This design was run with a modified .lib file in place of the original IHP SG13G2 PDK's. Gate delays, capacitances and power were changed (see the excerpt below), so these are not the results of the original IHP SG13G2. The PDK's .lef, .gds and wire RC files are unchanged.

## src/rtl/param_trigger_cache_pkg.sv

```systemverilog
// Shared FSM encoding and reset constants for the trigger-surround capture block.
package param_trigger_cache_pkg;

  typedef logic [1:0] state_t;

  localparam state_t StIdle    = 2'd0;
  localparam state_t StRunning = 2'd1;
  localparam state_t StPost    = 2'd2;
  localparam state_t StSend    = 2'd3;

  localparam state_t StateRst = StIdle;
  localparam logic   FlagRst  = 1'b0;

endpackage

```

## src/rtl/ptc_ring_ram.sv

```systemverilog
// Ring buffer storage: one write port and one registered read port; contents are not reset.
module ptc_ring_ram #(
  parameter int unsigned DATA_W = 8,
  parameter int unsigned DEPTH  = 32,
  localparam int unsigned PTR_W = $clog2(DEPTH)
) (
  input  logic              clk,
  input  logic              we,
  input  logic [PTR_W-1:0]  waddr,
  input  logic [DATA_W-1:0] wdata,
  input  logic              re,
  input  logic [PTR_W-1:0]  raddr,
  output logic [DATA_W-1:0] rdata
);

  logic [DATA_W-1:0] mem [DEPTH];

  always_ff @(posedge clk) begin
    if (we) mem[waddr] <= wdata;
    if (re) rdata <= mem[raddr];
  end

endmodule

```

## src/rtl/param_trigger_cache.sv

```systemverilog
// Trigger-surround ADC capture into a ring buffer, then MSB-first serial readout of the window.
// Optional rising-edge trigger qualification: define PARAM_TRIGGER_CACHE_EDGE_TRIG_EN.
module param_trigger_cache
  import param_trigger_cache_pkg::*;
#(
  parameter int unsigned DATA_W  = 8,
  parameter int unsigned DEPTH   = 32,
  parameter int unsigned TIMER_W = 32,
  localparam int unsigned PTR_W  = $clog2(DEPTH)
) (
  input  logic               clk,
  input  logic               reset,
  input  logic               start,
  input  logic [DATA_W-1:0]  adc_data,
  input  logic               adc_valid,
  input  logic [DATA_W-1:0]  threshold,
  input  logic [PTR_W-1:0]   pre_count,
  output logic               trd,
  output logic               cd,
  output logic [TIMER_W-1:0] trigtm,
  output logic               sd,
  output logic               sd_valid,
  output logic               busy
);

  localparam int unsigned BIT_W  = (DATA_W > 1) ? $clog2(DATA_W) : 1;
  localparam int unsigned FILL_W = PTR_W + 1;

  localparam logic [PTR_W-1:0]  PtrLast  = PTR_W'(DEPTH - 1);
  localparam logic [FILL_W-1:0] FillFull = FILL_W'(DEPTH);
  localparam logic [BIT_W-1:0]  BitLast  = BIT_W'(DATA_W - 1);

  state_t              state_q, state_d;
  logic [PTR_W-1:0]    pre_q, pre_d;
  logic [PTR_W-1:0]    wr_ptr_q, wr_ptr_d;
  logic [PTR_W-1:0]    rd_ptr_q, rd_ptr_d;
  logic [PTR_W-1:0]    trig_ptr_q, trig_ptr_d;
  logic [PTR_W-1:0]    post_cnt_q, post_cnt_d;
  logic [PTR_W-1:0]    word_cnt_q, word_cnt_d;
  logic [FILL_W-1:0]   fill_cnt_q, fill_cnt_d;
  logic [BIT_W-1:0]    bit_idx_q, bit_idx_d;
  logic [DATA_W-1:0]   shift_q, shift_d;
  logic [TIMER_W-1:0]  timer_q, timer_d;
  logic [TIMER_W-1:0]  trigtm_q, trigtm_d;
  logic                trd_q, trd_d;
  logic                cd_q, cd_d;
  logic                sd_valid_q, sd_valid_d;

  logic                ram_we;
  logic                ram_re;
  logic [DATA_W-1:0]   ram_rdata;
  logic [DATA_W-1:0]   cur_word;
  logic                level_hit;
  logic                trig_hit;

  ptc_ring_ram #(
    .DATA_W (DATA_W),
    .DEPTH  (DEPTH)
  ) u_ring_ram (
    .clk   (clk),
    .we    (ram_we),
    .waddr (wr_ptr_q),
    .wdata (adc_data),
    .re    (ram_re),
    .raddr (rd_ptr_q),
    .rdata (ram_rdata)
  );

  assign ram_we    = adc_valid && ((state_q == StRunning) || (state_q == StPost));
  assign level_hit = adc_valid && (adc_data >= threshold) && (fill_cnt_q >= {1'b0, pre_q});

`ifdef PARAM_TRIGGER_CACHE_EDGE_TRIG_EN
  // Set only after a valid sample below threshold, so the first sample after start cannot fire.
  logic prev_below_q, prev_below_d;
  assign trig_hit = level_hit && prev_below_q;
`else
  assign trig_hit = level_hit;
`endif

  // First bit of each word comes straight from the RAM output; the rest from the shifter.
  assign cur_word = (bit_idx_q == '0) ? ram_rdata : shift_q;

  always_comb begin
    state_d    = state_q;
    pre_d      = pre_q;
    wr_ptr_d   = wr_ptr_q;
    rd_ptr_d   = rd_ptr_q;
    trig_ptr_d = trig_ptr_q;
    post_cnt_d = post_cnt_q;
    word_cnt_d = word_cnt_q;
    fill_cnt_d = fill_cnt_q;
    bit_idx_d  = bit_idx_q;
    shift_d    = shift_q;
    timer_d    = timer_q;
    trigtm_d   = trigtm_q;
    trd_d      = trd_q;
    cd_d       = cd_q;
    sd_valid_d = sd_valid_q;
    ram_re     = 1'b0;
`ifdef PARAM_TRIGGER_CACHE_EDGE_TRIG_EN
    prev_below_d = prev_below_q;
`endif

    case (state_q)
      StIdle: begin
        if (start) begin
          state_d    = StRunning;
          pre_d      = pre_count;
          trd_d      = 1'b0;
          cd_d       = 1'b0;
          trigtm_d   = '0;
          wr_ptr_d   = '0;
          fill_cnt_d = '0;
          timer_d    = '0;
`ifdef PARAM_TRIGGER_CACHE_EDGE_TRIG_EN
          prev_below_d = 1'b0;
`endif
        end
      end

      StRunning: begin
        timer_d = timer_q + TIMER_W'(1);
        if (adc_valid) begin
          wr_ptr_d = wr_ptr_q + PTR_W'(1);
          if (fill_cnt_q < FillFull) fill_cnt_d = fill_cnt_q + FILL_W'(1);
`ifdef PARAM_TRIGGER_CACHE_EDGE_TRIG_EN
          prev_below_d = (adc_data < threshold);
`endif
        end
        if (trig_hit) begin
          trig_ptr_d = wr_ptr_q;
          trigtm_d   = timer_q;
          trd_d      = 1'b1;
          post_cnt_d = PtrLast - pre_q;
          if (pre_q == PtrLast) begin
            state_d  = StSend;
            rd_ptr_d = wr_ptr_q - pre_q;
          end else begin
            state_d = StPost;
          end
        end
      end

      StPost: begin
        if (adc_valid) begin
          wr_ptr_d   = wr_ptr_q + PTR_W'(1);
          post_cnt_d = post_cnt_q - PTR_W'(1);
          if (post_cnt_q == PTR_W'(1)) begin
            state_d  = StSend;
            rd_ptr_d = trig_ptr_q - pre_q;
          end
        end
      end

      StSend: begin
        if (!sd_valid_q) begin
          // Prefetch cycle: the first word lands on the RAM output as the first bit goes out.
          ram_re     = 1'b1;
          rd_ptr_d   = rd_ptr_q + PTR_W'(1);
          sd_valid_d = 1'b1;
          bit_idx_d  = '0;
          word_cnt_d = '0;
        end else begin
          shift_d = cur_word << 1;
          if (bit_idx_q == BitLast) begin
            bit_idx_d = '0;
            if (word_cnt_q == PtrLast) begin
              sd_valid_d = 1'b0;
              cd_d       = 1'b1;
              state_d    = StIdle;
            end else begin
              word_cnt_d = word_cnt_q + PTR_W'(1);
              ram_re     = 1'b1;
              rd_ptr_d   = rd_ptr_q + PTR_W'(1);
            end
          end else begin
            bit_idx_d = bit_idx_q + BIT_W'(1);
          end
        end
      end

      default: state_d = StIdle;
    endcase
  end

  always_ff @(posedge clk) begin
    if (reset) begin
      state_q    <= StateRst;
      pre_q      <= '0;
      wr_ptr_q   <= '0;
      rd_ptr_q   <= '0;
      trig_ptr_q <= '0;
      post_cnt_q <= '0;
      word_cnt_q <= '0;
      fill_cnt_q <= '0;
      bit_idx_q  <= '0;
      shift_q    <= '0;
      timer_q    <= '0;
      trigtm_q   <= '0;
      trd_q      <= FlagRst;
      cd_q       <= FlagRst;
      sd_valid_q <= FlagRst;
    end else begin
      state_q    <= state_d;
      pre_q      <= pre_d;
      wr_ptr_q   <= wr_ptr_d;
      rd_ptr_q   <= rd_ptr_d;
      trig_ptr_q <= trig_ptr_d;
      post_cnt_q <= post_cnt_d;
      word_cnt_q <= word_cnt_d;
      fill_cnt_q <= fill_cnt_d;
      bit_idx_q  <= bit_idx_d;
      shift_q    <= shift_d;
      timer_q    <= timer_d;
      trigtm_q   <= trigtm_d;
      trd_q      <= trd_d;
      cd_q       <= cd_d;
      sd_valid_q <= sd_valid_d;
    end
  end

`ifdef PARAM_TRIGGER_CACHE_EDGE_TRIG_EN
  always_ff @(posedge clk) begin
    if (reset) prev_below_q <= FlagRst;
    else       prev_below_q <= prev_below_d;
  end
`endif

  assign trd      = trd_q;
  assign cd       = cd_q;
  assign trigtm   = trigtm_q;
  assign sd_valid = sd_valid_q;
  assign sd       = sd_valid_q & cur_word[DATA_W-1];
  assign busy     = (state_q != StIdle);

endmodule

```

## config.mk

```make
export PLATFORM = ihp-sg13g2
export DESIGN_NAME = param_trigger_cache
export DESIGN_NICKNAME = d
export VERILOG_FILES = /design/src/rtl/param_trigger_cache_pkg.sv /design/src/rtl/ptc_ring_ram.sv /design/src/rtl/param_trigger_cache.sv
export SDC_FILE = /design/constraint.sdc
export NUM_CORES = 1
export LEC_CHECK = 0
export BUFFER_PORTS_ARGS = -buffer_cell sg13g2_buf_4
export CAP_MARGIN = 30
export CORE_ASPECT_RATIO = 0.7
export CORE_UTILIZATION = 60
export CTS_BUF_LIST = sg13g2_buf_4
export CTS_CLUSTER_DIAMETER = 50
export DETAILED_ROUTE_END_ITERATION = 10
export LIB_FILES = /design/modified/sg13g2_stdcell_typ_1p20V_25C.lib
export MAX_ROUTING_LAYER = Metal4
export PLACE_DENSITY = 0.91
export SLEW_MARGIN = 10
export SYNTH_ARGS = -nofsm -noshare
export SYNTH_HDL_FRONTEND = slang
export SYNTH_SLANG_ARGS = --single-unit
```

## constraint.sdc

```tcl
create_clock -name clk -period 2.8 [get_ports clk]
set_input_delay 0.28 -clock clk [delete_from_list [all_inputs] [get_ports clk]]
set_output_delay 0.28 -clock clk [all_outputs]
set_load 0.1 [all_outputs]
```

## ihp-sg13g2_excerpts/config.mk

```make
# Some lines of ihp-sg13g2/config.mk
# The design's config.mk overrides what is set with ?=.
export DONT_USE_CELLS += \
sg13g2_lgcp_1 \
sg13g2_sighold \
sg13g2_slgcp_1 \
sg13g2_dfrbp_2
export CORE_MARGIN ?= 17.5
export PLACE_DENSITY ?= 0.65
export MIN_ROUTING_LAYER    ?= Metal2
export MAX_ROUTING_LAYER    ?= Metal5
```

## ihp-sg13g2_excerpts/tech.lef

```lef
# Some lines of ihp-sg13g2/lef/sg13g2_tech.lef
LAYER Metal2
  TYPE ROUTING ;
  DIRECTION VERTICAL ;
  PITCH 0.48 ;
  WIDTH 0.20 ;
END Metal2
LAYER Metal3
  TYPE ROUTING ;
  DIRECTION HORIZONTAL ;
  PITCH 0.42 ;
  WIDTH 0.20 ;
END Metal3
LAYER Metal4
  TYPE ROUTING ;
  DIRECTION VERTICAL ;
  PITCH 0.48 ;
  WIDTH 0.20 ;
END Metal4
LAYER Metal5
  TYPE ROUTING ;
  DIRECTION HORIZONTAL ;
  PITCH 0.42 ;
  WIDTH 0.20 ;
END Metal5
# Some lines of ihp-sg13g2/lef/sg13g2_stdcell.lef
SITE CoreSite
  CLASS CORE ;
  SIZE 0.48 BY 3.78 ;
END CoreSite
```

## ihp-sg13g2_excerpts/setRC.tcl

```tcl
# Some lines of ihp-sg13g2/setRC.tcl
# Resistance in kohm and capacitance in pF, per um of wire. Final timing uses extracted values instead.
set_layer_rc -layer Metal2 -resistance 2.53519E-03 -capacitance 1.69121E-04
set_layer_rc -layer Metal3 -resistance 1.54329E-03 -capacitance 1.82832E-04
set_layer_rc -layer Metal4 -resistance 6.31424E-04 -capacitance 1.66454E-04
set_layer_rc -layer Metal5 -resistance 6.84051E-04 -capacitance 8.57431E-05
set_wire_rc -signal -resistance 2.07259E-03 -capacitance 1.73072E-04
set_wire_rc -clock -resistance 2.48603E-03 -capacitance 1.44812E-04
```

## ihp-sg13g2_excerpts/modified/cells.lib

```liberty
/* modified .lib (not the original values) */
/* Excerpt of the modified library that the flow read. Cells: for some kinds of gate, the type with
   the most instances after synthesis of run 1. Some cells of the worst setup path after layout of
   run 1 are included. Some of that path's arcs have their delay table, with only the index points
   near the path's slews and loads. Where several tables fit an arc's edges, the slowest sets its
   delay; tables that set no delay on this path are left out. The other tables are samples, cut to
   their first index points. Everything else is left out. */
/* /design/modified/sg13g2_stdcell_typ_1p20V_25C.lib (modified) */
library (sg13g2_stdcell_typ_1p20V_25C) {
  delay_model : table_lookup;
  capacitive_load_unit (1,pf);
  leakage_power_unit : "1pW";
  time_unit : "1ns";
  voltage_unit : "1V";
  input_threshold_pct_fall : 50;
  input_threshold_pct_rise : 50;
  nom_voltage : 1.2;
  output_threshold_pct_fall : 50;
  output_threshold_pct_rise : 50;
  slew_lower_threshold_pct_fall : 20;
  slew_lower_threshold_pct_rise : 20;
  slew_upper_threshold_pct_fall : 80;
  slew_upper_threshold_pct_rise : 80;
  power_lut_template (POWER_7x7ds1) {
    variable_1 : input_transition_time;
    variable_2 : total_output_net_capacitance;
  }
  lu_table_template (TIMING_DELAY_7x7ds1) {
    variable_1 : input_net_transition;
    variable_2 : total_output_net_capacitance;
  }
  power_lut_template (passive_POWER_7x1ds1) {
    variable_1 : input_transition_time;
  }
  cell (sg13g2_a21oi_1) {
    area : 9.072;
    cell_leakage_power : 171.716;
    pin (Y) {
      direction : "output";
      function : "!((A1*A2)+B1)";
      timing () {
        related_pin : "A1";
        timing_sense : negative_unate;
        timing_type : combinational;
        cell_fall (TIMING_DELAY_7x7ds1) {
          index_1 ("0.0186, 0.0966, 0.174");
          index_2 ("0.001, 0.0234, 0.039");
          values ( \
            "0.0367231, 0.124878, 0.184422", \
            "0.0638283, 0.163947, 0.224029", \
            "0.0807857, 0.198309, 0.261734" \
          );
        }
      }
    }
    pin (A1) {
      direction : "input";
      capacitance : 0.00289336;
    }
    pin (A2) {
      direction : "input";
      capacitance : 0.00292751;
    }
    pin (B1) {
      direction : "input";
      capacitance : 0.00276316;
    }
  }
  cell (sg13g2_and2_1) {
    area : 9.072;
    cell_leakage_power : 148.619;
    pin (X) {
      direction : "output";
      function : "(A*B)";
      timing () {
        related_pin : "B";
        timing_sense : positive_unate;
        timing_type : combinational;
        cell_rise (TIMING_DELAY_7x7ds1) {
          index_1 ("0.174, 0.3294");
          index_2 ("0.001, 0.0234");
          values ( \
            "0.203948, 0.321525", \
            "0.254418, 0.376186" \
          );
        }
      }
    }
    pin (A) {
      direction : "input";
      capacitance : 0.00233916;
    }
    pin (B) {
      direction : "input";
      capacitance : 0.00233323;
    }
  }
  cell (sg13g2_buf_1) {
    area : 7.2576;
    cell_leakage_power : 123.555;
    pin (X) {
      direction : "output";
      function : "A";
      timing () {
        related_pin : "A";
        timing_sense : positive_unate;
        timing_type : combinational;
        cell_rise (TIMING_DELAY_7x7ds1) {
          index_1 ("0.0186, 0.0966");
          index_2 ("0.001, 0.0234, 0.039, 0.0648");
          values ( \
            "0.0586471, 0.136072, 0.187491, 0.272366", \
            "0.0979097, 0.176089, 0.227592, 0.312334" \
          );
        }
      }
    }
    pin (A) {
      direction : "input";
      capacitance : 0.00221812;
    }
  }
  cell (sg13g2_dfrbpq_1) {
    area : 48.9888;
    cell_leakage_power : 750.459;
    pin (Q) {
      direction : "output";
      function : "IQ";
      timing () {
        related_pin : "CLK";
        timing_sense : non_unate;
        timing_type : rising_edge;
        cell_rise (TIMING_DELAY_7x7ds1) {
          index_1 ("0.0186, 0.0966, 0.174");
          index_2 ("0.001, 0.0234");
          values ( \
            "0.237594, 0.336765", \
            "0.294702, 0.394747", \
            "0.333719, 0.43358" \
          );
        }
      }
    }
    pin (CLK) {
      direction : "input";
      capacitance : 0.00254811;
      internal_power () {
        rise_power (passive_POWER_7x1ds1) {
          index_1 ("0.0186, 0.0966");
          values ( \
            "0.0102735, 0.00991427" \
          );
        }
      }
    }
    pin (D) {
      direction : "input";
      capacitance : 0.00130605;
    }
    pin (RESET_B) {
      direction : "input";
      capacitance : 0.00467973;
    }
    ff (IQ,IQN) {
      clear : "RESET_B'";
      clocked_on : "CLK";
      next_state : "D";
    }
  }
  cell (sg13g2_inv_1) {
    area : 5.4432;
    cell_leakage_power : 44.7323;
    pin (Y) {
      direction : "output";
      function : "!(A)";
      timing () {
        related_pin : "A";
        timing_sense : negative_unate;
        timing_type : combinational;
        cell_rise (TIMING_DELAY_7x7ds1) {
          index_1 ("0.0186, 0.0966");
          index_2 ("0.001, 0.0234, 0.039");
          values ( \
            "0.0193308, 0.0798031, 0.120449", \
            "0.0374434, 0.119736, 0.162001" \
          );
        }
      }
    }
    pin (A) {
      direction : "input";
      capacitance : 0.0030395;
    }
  }
  cell (sg13g2_mux2_1) {
    area : 18.144;
    cell_leakage_power : 315.314;
    pin (X) {
      direction : "output";
      function : "(!S*A0)+(S*A1)";
      timing () {
        related_pin : "A0";
        timing_sense : positive_unate;
        timing_type : combinational;
        cell_rise (TIMING_DELAY_7x7ds1) {
          index_1 ("0.0186, 0.0966, 0.174");
          index_2 ("0.001, 0.0234, 0.039");
          values ( \
            "0.107312, 0.203237, 0.263532", \
            "0.155551, 0.251927, 0.312353", \
            "0.188377, 0.285966, 0.346587" \
          );
        }
      }
      internal_power () {
        related_pin : "S";
        rise_power (POWER_7x7ds1) {
          index_1 ("0.0186, 0.0966");
          index_2 ("0.001, 0.0234");
          values ( \
            "0.0061722, 0.00643101", \
            "0.00611009, 0.00635578" \
          );
        }
      }
    }
    pin (A0) {
      direction : "input";
      capacitance : 0.00233566;
    }
    pin (A1) {
      direction : "input";
      capacitance : 0.00242307;
    }
    pin (S) {
      direction : "input";
      capacitance : 0.00424226;
    }
  }
  cell (sg13g2_nand2_1) {
    area : 7.2576;
    cell_leakage_power : 55.247;
    pin (Y) {
      direction : "output";
      function : "!(A*B)";
      timing () {
        related_pin : "A";
        timing_sense : negative_unate;
        timing_type : combinational;
        cell_rise (TIMING_DELAY_7x7ds1) {
          index_1 ("0.0186, 0.0966");
          index_2 ("0.001, 0.0234");
          values ( \
            "0.0224908, 0.0859917", \
            "0.0432685, 0.128218" \
          );
        }
      }
      internal_power () {
        related_pin : "B";
        rise_power (POWER_7x7ds1) {
          index_1 ("0.0186, 0.0966, 0.174");
          index_2 ("0.001, 0.0234");
          values ( \
            "0.00205242, 0.00220766", \
            "0.00189191, 0.00206443", \
            "0.00201432, 0.00199954" \
          );
        }
      }
    }
    pin (A) {
      direction : "input";
      capacitance : 0.00317452;
    }
    pin (B) {
      direction : "input";
      capacitance : 0.00327593;
    }
  }
  cell (sg13g2_nor2_1) {
    area : 7.2576;
    cell_leakage_power : 70.485;
    pin (Y) {
      direction : "output";
      function : "!(A+B)";
      timing () {
        related_pin : "A";
        timing_sense : negative_unate;
        timing_type : combinational;
        cell_rise (TIMING_DELAY_7x7ds1) {
          index_1 ("0.0186, 0.0966, 0.174");
          index_2 ("0.001, 0.0234, 0.039");
          values ( \
            "0.0385921, 0.159084, 0.24168", \
            "0.0603618, 0.187717, 0.270591", \
            "0.0721906, 0.2127, 0.296632" \
          );
        }
      }
    }
    pin (A) {
      direction : "input";
      capacitance : 0.00270621;
    }
    pin (B) {
      direction : "input";
      capacitance : 0.00259796;
    }
  }
  cell (sg13g2_o21ai_1) {
    area : 9.072;
    cell_leakage_power : 86.1152;
    pin (Y) {
      direction : "output";
      function : "!((A1+A2)*B1)";
      timing () {
        related_pin : "B1";
        timing_sense : negative_unate;
        timing_type : combinational;
        when : "(!A1 * A2)";
        cell_fall (TIMING_DELAY_7x7ds1) {
          index_1 ("0.0186, 0.0966");
          index_2 ("0.0234, 0.039, 0.0648");
          values ( \
            "0.171827, 0.259868, 0.405324", \
            "0.22592, 0.315286, 0.460934" \
          );
        }
      }
    }
    pin (A1) {
      direction : "input";
      capacitance : 0.00357384;
    }
    pin (A2) {
      direction : "input";
      capacitance : 0.00354104;
    }
    pin (B1) {
      direction : "input";
      capacitance : 0.00340221;
    }
  }
  cell (sg13g2_or2_1) {
    area : 9.072;
    cell_leakage_power : 155.108;
    pin (X) {
      direction : "output";
      function : "(A+B)";
      timing () {
        related_pin : "B";
        timing_sense : positive_unate;
        timing_type : combinational;
        cell_rise (TIMING_DELAY_7x7ds1) {
          index_1 ("0.0186, 0.0966, 0.174");
          index_2 ("0.001, 0.0234");
          values ( \
            "0.089768, 0.202644", \
            "0.148547, 0.262622", \
            "0.185404, 0.300928" \
          );
        }
      }
    }
    pin (A) {
      direction : "input";
      capacitance : 0.00259219;
    }
    pin (B) {
      direction : "input";
      capacitance : 0.00241198;
    }
  }
  cell (sg13g2_tiehi) {
    area : 7.2576;
    cell_leakage_power : 61.5501;
    pin (L_HI) {
      direction : "output";
      function : "1";
    }
  }
  cell (sg13g2_xnor2_1) {
    area : 14.5152;
    cell_leakage_power : 288.255;
    pin (Y) {
      direction : "output";
      function : "!(A^B)";
      timing () {
        related_pin : "A";
        timing_sense : non_unate;
        timing_type : combinational;
        cell_rise (TIMING_DELAY_7x7ds1) {
          index_1 ("0.0186, 0.0966");
          index_2 ("0.001, 0.0234, 0.039");
          values ( \
            "0.0941053, 0.322498, 0.47808", \
            "0.141752, 0.378149, 0.534361" \
          );
        }
      }
    }
    pin (A) {
      direction : "input";
      capacitance : 0.00500339;
    }
    pin (B) {
      direction : "input";
      capacitance : 0.0045286;
    }
  }
}
```

# results with the modified .lib
Yosys cells after proc, flatten, opt, wreduce, memory -nomap -nowiden --
Memory sizes are Yosys's and may differ from the RTL's. A register that Yosys moved wholly into a read port is not among the register bits. Cells that the tools add are included.
Operators by class: add/subtract/negate cells 10, magnitude comparators 3, equal/unequal tests 22, multiplexer cells 52, bitwise operators 1, reduce and logical (&&, ||, !) cells 25
Operators with widths (number):
- $pmux W32 S2 | 2
- $mux W5 | 14
- $mux W32 | 2
- $add A32 B1 Y32 const B | 1
- $pmux W5 S2 | 2
- $mux W6 | 3
- $ne A2 B2 Y1 const B | 8
- $add A5 B1 Y5 const B | 3
- $pmux W5 S3 | 1
- $mux W1 | 14
- $mux W2 | 7
- $reduce_and A7 Y1 | 2
- $pmux W6 S2 | 1
- $reduce_and A3 Y1 | 4
- $eq A5 B5 Y1 const B | 2
- $ne A2 B1 Y1 const B | 5
- $reduce_bool A2 Y1 | 5
- $sub A5 B5 Y5 | 2
- $ge A8 B8 Y1 | 1
- $mux W8 | 1
- $pmux W2 S4 | 1
- $reduce_and A2 Y1 | 4
- $add A6 B1 Y6 const B | 1
- $ge A6 B5 Y1 | 1
- 20 further kinds | 26
Storage, ports and cells: register bits 115, memory bits (writable) 256, bits of input ports 25, output and inout bits 37, memories 1
Memories:
- u_ring_ram.mem | depth 32, bits a word 8, rd ports 1, clocked after memory_dff 1, write ports 1, line ptc_ring_ram.sv:16 | logic [DATA_W-1:0] mem [DEPTH];

Logic depth before layout (Yosys ltp) --
Gate-level depths: netlist of run 1.
depth after elaboration 5, depth in mapped cells 14

Cells and area by module --
From an unflattened synthesis of run 1, not the netlist that was laid out.
Unflattened totals: cells, all modules 1656, area total of the unflattened synthesis 34658.0 um^2
Modules (own cells, without submodules):
- ptc_ring_ram | times used 1, cells each 871, area each 22881.2 um^2
- param_trigger_cache | times used 1, cells each 785, area each 11776.8 um^2

Worst setup path before layout of run 1 --
OpenSTA, ideal clock, no wires.
kind reg2reg, start reg timer_q[4], end reg timer_q[24], library setup time 0.192 ns, arrival 2.020 ns, required time 2.608 ns, path slack 0.588 ns, stages on the path, launching flop included 15, cell sequence dfrbpq_1 buf_8 and3_2 buf_8 and4_1 buf_8 nor2b_2 buf_8 and2_2 buf_8 and2_1 buf_2 a21oi_2 o21ai_1 a21oi_1
Between the ends: longest elaborated chain between the ends 2
RTL lines:
- from (decl) | line param_trigger_cache.sv:43 | logic [TIMER_W-1:0] timer_q, timer_d;
- from (signal assigned) | line param_trigger_cache.sv:214 | timer_q <= timer_d;
- $add A32 B1 Y32 | line param_trigger_cache.sv:122 | timer_d = timer_q + TIMER_W'(1);
- $pmux W32 S2 | line param_trigger_cache.sv:104 | case (state_q)
Every way passes these cells. A chain may end at the register's enable or synchronous reset.

Worst setup path in the final report of run 1 --
start reg pre_q[0], end reg rd_ptr_q[0]
Between the ends: longest elaborated chain between the ends 4, elaborated cells on any way between the ends 13, those cells by class add/sub (2); order compare (1); eq/ne (3); mux (5); reduce/logical (2)
RTL lines:
- from (decl) | line param_trigger_cache.sv:34 | logic [PTR_W-1:0] pre_q, pre_d;
- from (signal assigned) | line param_trigger_cache.sv:205 | pre_q <= pre_d;
- $sub A5 B5 Y5 (tied with other cells) | line param_trigger_cache.sv:150 | rd_ptr_d = trig_ptr_q - pre_q;
- $mux W5 (tied with other cells) | line param_trigger_cache.sv:148 | if (post_cnt_q == PTR_W'(1)) begin
- $mux W5 (tied with other cells) | line param_trigger_cache.sv:145 | if (adc_valid) begin
- $pmux W5 S3 or $reduce_and A7 Y1 (tied branches)
- to (signal assigned) | line param_trigger_cache.sv:207 | rd_ptr_q <= rd_ptr_d;
- to (decl) | line param_trigger_cache.sv:36 | logic [PTR_W-1:0] rd_ptr_q, rd_ptr_d;
Several ways; a longest one is shown, not always the timed one. The select of a mux whose other input is x is not followed.

The excerpt's cells in the synthesized netlist of run 1 --
Cells by type:
- dfrbpq_1 | number 379, area of all instances 18566.8 um^2
- mux2_1 | number 206, area of all instances 3737.7 um^2
- nand2_1 | number 184, area of all instances 1335.4 um^2
- buf_1 | number 160, area of all instances 1161.2 um^2
- o21ai_1 | number 123, area of all instances 1115.9 um^2
- a21oi_1 | number 118, area of all instances 1070.5 um^2
- nor2_1 | number 114, area of all instances 827.4 um^2
- inv_1 | number 32, area of all instances 174.2 um^2
- xnor2_1 | number 11, area of all instances 159.7 um^2
- and2_1 | number 11, area of all instances 99.8 um^2
- or2_1 | number 5, area of all instances 45.4 um^2
- tiehi | number 1, area of all instances 7.3 um^2
- types not in the excerpt (24) | number 346, area of all instances 5927.0 um^2
- total | number 1690, area of all instances 34228.1 um^2

Worst setup path after layout of run 1, arc by arc --
Extracted parasitics: loads include the wires, and delays are computed at the effective capacitance, not at the whole load.
Launch: kind reg2reg, clock arrival at the launching flip-flop 0.5214 ns
Arcs:
- dfrbpq_1 | pins CLK->Q, edges rise->rise, wire delay to the input 0.0000 ns, input transition 0.0610 ns, load capacitance 0.0089 pF, arc delay 0.3039 ns
- buf_1 | pins A->X, edges rise->rise, wire delay to the input 0.0001 ns, input transition 0.0699 ns, load capacitance 0.0516 pF, arc delay 0.2544 ns
- and2_1 | pins B->X, edges rise->rise, wire delay to the input 0.0016 ns, input transition 0.2535 ns, load capacitance 0.0096 pF, arc delay 0.2755 ns
- and4_1 | pins C->X, edges rise->rise, wire delay to the input 0.0001 ns, input transition 0.0948 ns, load capacitance 0.0057 pF, arc delay 0.3000 ns
- o21ai_1 | pins B1->Y, edges rise->fall, wire delay to the input 0.0001 ns, input transition 0.0870 ns, load capacitance 0.0278 pF, arc delay 0.2441 ns
- a221oi_1 | pins C1->Y, edges fall->rise, wire delay to the input 0.0012 ns, input transition 0.2757 ns, load capacitance 0.0220 pF, arc delay 0.2966 ns
- a21o_1 | pins A2->X, edges rise->rise, wire delay to the input 0.0007 ns, input transition 0.3060 ns, load capacitance 0.0157 pF, arc delay 0.2062 ns
- buf_1 | pins A->X, edges rise->rise, wire delay to the input 0.0002 ns, input transition 0.0737 ns, load capacitance 0.0332 pF, arc delay 0.1964 ns
- or2_1 | pins B->X, edges rise->rise, wire delay to the input 0.0003 ns, input transition 0.1661 ns, load capacitance 0.0086 pF, arc delay 0.2210 ns
- a21oi_1 | pins A1->Y, edges rise->fall, wire delay to the input 0.0001 ns, input transition 0.0822 ns, load capacitance 0.0036 pF, arc delay 0.0701 ns
At the end point: arrival 2.8937 ns, required time 3.1431 ns, path slack 0.2494 ns

# results with the modified .lib
==> summary.md, run 1 <==
| Metric | Value |
|---|---|
| Dpl hpwl | `50400 microns` |
| Endpoints failing setup | `0` |
| Synth Warn # | `1` |
| R2R cell count | `9` |
| Seq. cell area | `roughly 19000 sq um` |
| First-pass GRT wire length | `100000 microns` |
| Area occupied by multi-input gates | `about 14000 sq um` |
| CP Data Arrival Time | `~2.9 ns` |
| Die H | `approximately 230 microns` |
| Slew headroom | `0.754` |
| Final Non-Filler Cells | `around 2200` |
| Core ar. | `56000 sq um` |
| Final Hold Viols | `0` |
| Number of port buffers | `just over 60` |
| Most frequent cells in the layout | `379 x dfrbpq_1, 379 x tiehi, 206 x mux2_1` |
| Mapped Cells | `1690` |
| Worst-skew pair later-pin latency | `0.53 ns` |
| Nets@finish | `~2200` |
| Drt wl/cell | `roughly 30 microns` |
| Crit start category | `register` |
| Initial Util | `0.611` |
| Seq/Total Area, Yosys | `0.542` |
| Unrepaired setup endpoints after global routing | `no` |
| Via/cell ratio | `about 6.3` |
| Class of the worst hold path | `in2reg` |
| Routability Congestion | `~0.59` |
| Critical path's slowest cell | `dfrbpq_1` |
| Area share of the largest cell type after synthesis | `0.542` |
| Syn-to-layout area delta | `11.9%` |
| Worst-margin pin slew | `roughly 0.62 ns` |
| Most frequent CP cell | `buf_1` |
| Final wirelength | `64700 microns` |
| Final period demand of the worst path | `between 2 and 3 ns` |
| Finished Core Util | `0.684` |
| Remaining global-route overflow | `0` |
| Filler instances | `around 2400` |
| Crit path kind | `reg2reg` |
| Clock slew at reported path FFs | `roughly 0.06 ns` |
| Htree depth | `3` |
| # clock sinks | `about 380` |
| Post-Place Cells | `2075` |
| Tot GR Track Use | `0.156` |
| Max incr delay on CP | `~0.3 ns` |
| Tap Count | `0` |
| Total CTS buffers | `between 50 and 60` |
| IO Pins | `62` |
| Clock Tree Buf Depth | `3` |
| Remaining DRCs | `0` |
| Routed via count | `roughly 14000` |
| Layout Skew | `between 0.03 and 0.04 ns` |
| TritonCTS clock tree | `built` |
| Synth top area cells | `dfrbpq_1 54%, mux2_1 11%, mux4_1 8.9%` |
| Share of layout cells above drive strength 1 | `0.0692` |
| Row cnt | `between 50 and 60` |
| Final Max Slew Viols | `0` |
| Die X | `~320 microns` |
| Root Driver | `buf_4` |
| Pins over their fanout limit | `0` |
| Post-cts sizing count | `0` |
| Pwr dens | `between 200 and 250 nW/um^2` |
| Vias in the first global route | `approximately 14000` |
| First-pass iteration count of the detailed router | `5` |
| Pleak | `between 1000 and 1500 nW` |
| Post-Route Hold Slack | `roughly 0.061 ns` |
| Synth Register Bits | `between 300 and 400` |
| CP Cell Sequence | `buf_1 -> and2_1 -> and4_1 -> o21ai_1 -> a221oi_1 -> a21o_1 -> buf_1 -> or2_1 -> a21oi_1` |
| Die ar. | `around 75000 sq um` |
| Fin crit share | `0.911` |
| Worst VDD drop | `0.00370 V` |
| Status | `finished, final reports clean` |
| Largest net degree at the start of global routing | `9` |
| Critical Path Fanout Max | `8` |
| Max cap viols | `0` |
| Synth area leader | `dfrbpq_1` |
| DRT iter0 DRCs | `963` |
| Setup TNS | `0 ns` |
| Synthesized area per cell | `a little over 20 sq um` |
| Inserted Diodes | `0` |
| Mapped Area | `~34000 sq um` |
| Initial antenna violation count | `0` |
| Highest clock rate | `392 MHz` |
| CP required | `roughly 3.1 ns` |
| Hold Crit Depth | `2` |
| Synth unique cells | `36` |
| Antenna viol nets, final | `0` |
| Crit end category | `register` |
## power by group
group / internal, mW / switching (mW)
logic: 0.176 / 0.392
registers: 6.94 / 0.0643
clock network: 0.535 / 1.16
## path summary, 6_finish.rpt
path                                                     from                              to  slack, ns
worst max-delay path                    pre_q[0]$_SDFFE_PP0P_        rd_ptr_q[0]$_SDFFE_PP0P_       0.25
worst min register to register  u_ring_ram.rdata[4]$_DFFE_PP_   u_ring_ram.rdata[4]$_DFFE_PP_       0.42
worst max register to register          pre_q[0]$_SDFFE_PP0P_        rd_ptr_q[0]$_SDFFE_PP0P_       0.25
worst min-delay path                              adc_data[6]  u_ring_ram.mem[5][6]$_DFFE_PP_       0.06
## flip-flops by register name (all words and copies together) (netlist names), 3 cells and up
name,count
post_cnt_q,5
timer_q,32
pre_q,5
shift_q,7
trig_ptr_q,5
u_ring_ram.mem,256
word_cnt_q,5
wr_ptr_q,5
trigtm,32
rd_ptr_q,5
u_ring_ram.rdata,8
fill_cnt_q,6
bit_idx_q,3
## cells by family (layout without fill, tap and decap cells)
kind of cell,count (synthesis),after routing,synth area share
DFF,379,379,0.542
muxes,286,286,0.198
other,1,379,0.000212
and+or+nand+nor,488,488,0.118
buffers and inverters,246,332,0.0586
xor gates and xnor gates,16,16,0.00679
AOI/OAI and AO/OA,274,274,0.0758
## per-layer routing
layer	vias to the layer above	GRT usage	wire length [microns]
Metal5	-	-	0
Metal1	6787	-	-
Metal4	0	0.000688	2370
Metal3	462	0.188	30000
Metal2	6323	0.268	32300
## timing repair
| action | in CTS | in global routing |
|---|---|---|
| setup buffers | 0 | 0 |
| hold endpoints to repair | 9 | 0 |
| hold buffers | 6 | 0 |
## cell usage after synthesis, drive strengths merged
cell    number
or3          3
a21oi      120
nor4         5
a22oi       16
xnor2       11
tiehi        1
or2          5
nand3b       7
dfrbpq     379
nor2b       26
mux4        80
o21ai      123
nand2b      15
xor2         5
nand4       13
a21o         6
nand3       65
inv         32
nand2      184
and4         7
nor2       114
a221oi       9
mux2       206
buf        214
and3         5
nor3        27
and2        12
## area by class of cell
cell class	instances	share of cell area
timing repair buffer	227	0.0566
clock buffer	65	0.0246
tie	379	0.0718
multi-input combinational	1064	0.356
sequential	379	0.485
inverter	32	0.00455
clock inverter	8	0.00161
## worst max-delay path: cells and delay by family, from the launching register on
| family | cells | cell delay [ns] |
|---|---|---|
| AND/OR/NAND/NOR | 3 | 0.80 |
| buffers and inverters | 2 | 0.45 |
| AO/OA/AOI/OAI | 4 | 0.82 |
| flip-flops | 1 | 0.30 |
## metrics by stage
step	cell area (sq um)	power, mW	worst slack, ns
3_3_place_gp	37200	7.64	0.411
5_1_grt	38300	9.52	0.102
6_report	38300	9.27	0.249
4_1_cts	38300	9.24	0.292
2_1_floorplan	37000	7.48	0.588
3_5_place_dp	37200	7.67	0.322
No activity file was read; power rests on OpenSTA's default activity.
==> inputs of run 2 (changes only) <==
--- a/config.mk
+++ b/config.mk
@@ -7,14 +7,16 @@
 export LEC_CHECK = 0
 export BUFFER_PORTS_ARGS = -buffer_cell sg13g2_buf_4
 export CAP_MARGIN = 30
+export CELL_PAD_IN_SITES_DETAIL_PLACEMENT = 0
+export CELL_PAD_IN_SITES_GLOBAL_PLACEMENT = 1
 export CORE_ASPECT_RATIO = 0.7
-export CORE_UTILIZATION = 60
+export CORE_UTILIZATION = 53
 export CTS_BUF_LIST = sg13g2_buf_4
 export CTS_CLUSTER_DIAMETER = 50
 export DETAILED_ROUTE_END_ITERATION = 10
 export LIB_FILES = /design/modified/sg13g2_stdcell_typ_1p20V_25C.lib
 export MAX_ROUTING_LAYER = Metal4
-export PLACE_DENSITY = 0.91
+export PLACE_DENSITY = 0.94
 export SLEW_MARGIN = 10
 export SYNTH_ARGS = -nofsm -noshare
 export SYNTH_HDL_FRONTEND = slang
# results with the modified .lib
==> summary.md, run 2 (synthesized netlist as in run 1, its figures left out) <==
| Metric | Value |
|---|---|
| Number of port buffers | `61 (unchanged)` |
| First-pass iteration count of the detailed router | `5 (unchanged)` |
| Nets@finish | `2163 (was 2167)` |
| Htree depth | `3 (unchanged)` |
| Critical Path Fanout Max | `6 (was 8)` |
| Total CTS buffers | `60 (was 59)` |
| Seq. cell area | `18600 sq um (unchanged)` |
| Pins over their fanout limit | `0 (unchanged)` |
| Die ar. | `83900 sq um (was 75300 sq um)` |
| Core ar. | `63100 sq um (was 56000 sq um)` |
| Share of layout cells above drive strength 1 | `0.0733 (was 0.0692)` |
| Inserted Diodes | `0 (unchanged)` |
| Class of the worst hold path | `in2reg (unchanged)` |
| Slew headroom | `0.722 (was 0.754)` |
| IO Pins | `62 (unchanged)` |
| Layout Skew | `0.0227 ns (was 0.0369 ns)` |
| Final Non-Filler Cells | `2155 (was 2154)` |
| CP Data Arrival Time | `2.67 ns (was 2.89 ns)` |
| Fin crit share | `0.835 (was 0.911)` |
| Final Max Slew Viols | `0 (unchanged)` |
| Switching Share | `0.176 (was 0.174)` |
| Clock Tree Buf Depth | `3 (unchanged)` |
| Initial Util | `0.543 (was 0.611)` |
| Die H | `248 microns (was 235 microns)` |
| Routability Congestion | `0.584 (was 0.585)` |
| RR Startpoint | `timer_q[0]$_SDFFE_PP0P_ (was pre_q[0]$_SDFFE_PP0P_)` |
| Setup TNS | `0 ns (unchanged)` |
| Critical hold path startpoint | `adc_data[6] (unchanged)` |
| Antenna viol nets, final | `0 (unchanged)` |
| Final wirelength | `59900 microns (was 64700 microns)` |
| Status | `finished, final reports clean (unchanged)` |
| Endpoints failing setup | `0 (unchanged)` |
| Final period demand of the worst path | `2.34 ns (was 2.55 ns)` |
| Top reg by flops | `u_ring_ram.mem (unchanged)` |
| CP required | `3.14 ns (about the same)` |
| Net Switching | `1.64 mW (was 1.62 mW)` |
| Remaining global-route overflow | `0 (unchanged)` |
| Remaining DRCs | `0 (unchanged)` |
| Row cnt | `55 (was 52)` |
| Hold Crit Depth | `2 (unchanged)` |
| Pwr dens | `242 nW/um^2 (about the same)` |
| DRT iter0 DRCs | `658 (was 963)` |
| Largest net degree at the start of global routing | `9 (unchanged)` |
| Seq pwr share | `0.753 (was 0.756)` |
| Syn-to-layout area delta | `12.3% (was 11.9%)` |
| Combinational Power Share | `0.059 (was 0.061)` |
| Post-Place Cells | `2065 (was 2075)` |
| Worst-margin pin slew | `0.698 ns (was 0.617 ns)` |
| Worst VDD drop | `0.0109 V (was 0.00370 V)` |
| Internal Power | `7.66 mW (was 7.65 mW)` |
| Final Hold Viols | `0 (unchanged)` |
| Reg-to-reg endpoint | `timer_q[24]$_SDFFE_PP0P_ (was rd_ptr_q[0]$_SDFFE_PP0P_)` |
| Clock share of power | `0.187 (was 0.183)` |
| Filler instances | `3079 (was 2418)` |
| Setup WS post-layout | `0.463 ns (was 0.249 ns)` |
| Initial antenna violation count | `0 (unchanged)` |
| Routed via count | `12797 (was 13572)` |
| Area occupied by multi-input gates | `13600 sq um (unchanged)` |
| First-pass GRT wire length | `94800 microns (was 100000 microns)` |
| Vias in the first global route | `13795 (was 14020)` |
| Crit start category | `register (unchanged)` |
| Tap Count | `0 (unchanged)` |
| Unrepaired setup endpoints after global routing | `no (unchanged)` |
| TritonCTS clock tree | `built (unchanged)` |
| Root Driver | `buf_4 (unchanged)` |
| Via/cell ratio | `5.94 (was 6.30)` |
| Pleak | `1920 nW (was 1490 nW)` |
| Drt wl/cell | `27.8 microns (was 30.0 microns)` |
| Dpl ws | `0.408 ns (was 0.322 ns)` |
| Crit end category | `register (unchanged)` |
| Worst R2R Setup Slack | `0.46 ns (was 0.25 ns)` |
| # clock sinks | `379 (unchanged)` |
| Hold path endpoint | `u_ring_ram.mem[15][6]$_DFFE_PP_ (was u_ring_ram.mem[5][6]$_DFFE_PP_)` |
| Die X | `339 microns (was 320 microns)` |
| Highest clock rate | `428 MHz (was 392 MHz)` |
| Most frequent cells in the layout | `379 x dfrbpq_1, 379 x tiehi, 206 x mux2_1 (unchanged)` |
| Worst-skew pair later-pin latency | `0.53 ns (about the same)` |
| Max FFs per register | `256 (unchanged)` |
| Dpl hpwl | `46800 microns (was 50400 microns)` |
| Clock slew at reported path FFs | `0.07 ns (was 0.06 ns)` |
| Tot GR Track Use | `0.129 (was 0.156)` |
| Crit path kind | `reg2reg (unchanged)` |
| Max cap viols | `0 (unchanged)` |
| R2R cell count | `8 (was 9)` |
run 2: cell types whose count changed in the layout (fill, tap and decap cells not counted), sizes merged:
| cell | change |
|---|---|
| dlygate4sd3 | +5 |
| buf | -10 |
| inv | +6 |
run 2: power by group through the flow:
stage	Combinational, mW	Clock, mW	Sequential (mW)
floorplan	0.382	0	7.10
global placement	0.519	0	7.13
detailed placement	0.532	0	7.13
CTS	0.538	1.76	7.01
global route	0.626	1.96	7.00
finish	0.553	1.74	7.01
run 2: how the worst max path moves through the flow:
stage | end | cells after the start | startpoint | slack [ns]
floorplan | timer_q[24]$_SDFFE_PP0P_ | 14 | timer_q[4]$_SDFFE_PP0P_ | 0.59
global placement | trigtm[26]$_SDFFE_PP0P_ | 11 | adc_data[7] | 0.48
detailed placement | trigtm[20]$_SDFFE_PP0P_ | 11 | adc_data[7] | 0.41
CTS | u_ring_ram.mem[30][6]$_DFFE_PP_ | 8 | state_q[1]$_SDFFE_PP0P_ | 0.50
global route | u_ring_ram.mem[1][2]$_DFFE_PP_ | 7 | state_q[0]$_SDFFE_PP0P_ | 0.30
finish | timer_q[24]$_SDFFE_PP0P_ | 8 | timer_q[0]$_SDFFE_PP0P_ | 0.46
run 2: routing by layer:
| metal | vias up | wire length [microns] | share of wire | GRT usage |
|---|---|---|---|---|
| Metal1 | 6774 | - | - | - |
| Metal2 | 5835 | 29700 | 0.50 | 0.211 |
| Metal3 | 188 | 29400 | 0.49 | 0.165 |
| Metal4 | 0 | 772 | 0.013 | 0.0000509 |
| Metal5 | - | 0 | 0 | - |
run 2: final cells by class:
type / count / area share
clock inverters: 14 / 0.00255
tie cells: 379 / 0.0716
clock buffers: 65 / 0.0246
inverters: 32 / 0.00453
flip-flops and latches: 379 / 0.483
repair buffers: 222 / 0.0584
multi-input cells: 1064 / 0.355
run 2: metrics by stage:
step	power [mW]	util	hold WS (ns)	area (sq um)
floorplan	7.48	-	0.374	37000
global placement	7.65	0.590	0.393	37200
detailed placement	7.67	0.590	0.394	37200
CTS	9.30	0.608	0.0140	38300
global route	9.59	0.609	0.000247	38400
finish	9.30	0.609	0.0583	38400
run 2: critical path: stages, from the launching register on:
cell and delay, ns:
dfrbpq_1 0.38, and3_2 0.37, and4_1 0.44, nor2b_2 0.18
and2_2 0.24, and2_1 0.26, a21oi_2 0.08, o21ai_1 0.13
a21oi_1 0.08
run 2: timing repair:
item	4_1_cts	5_1_grt
setup buffers	0	0
hold endpoints to repair	8	9
resized for setup	0	0
hold buffers	6	5
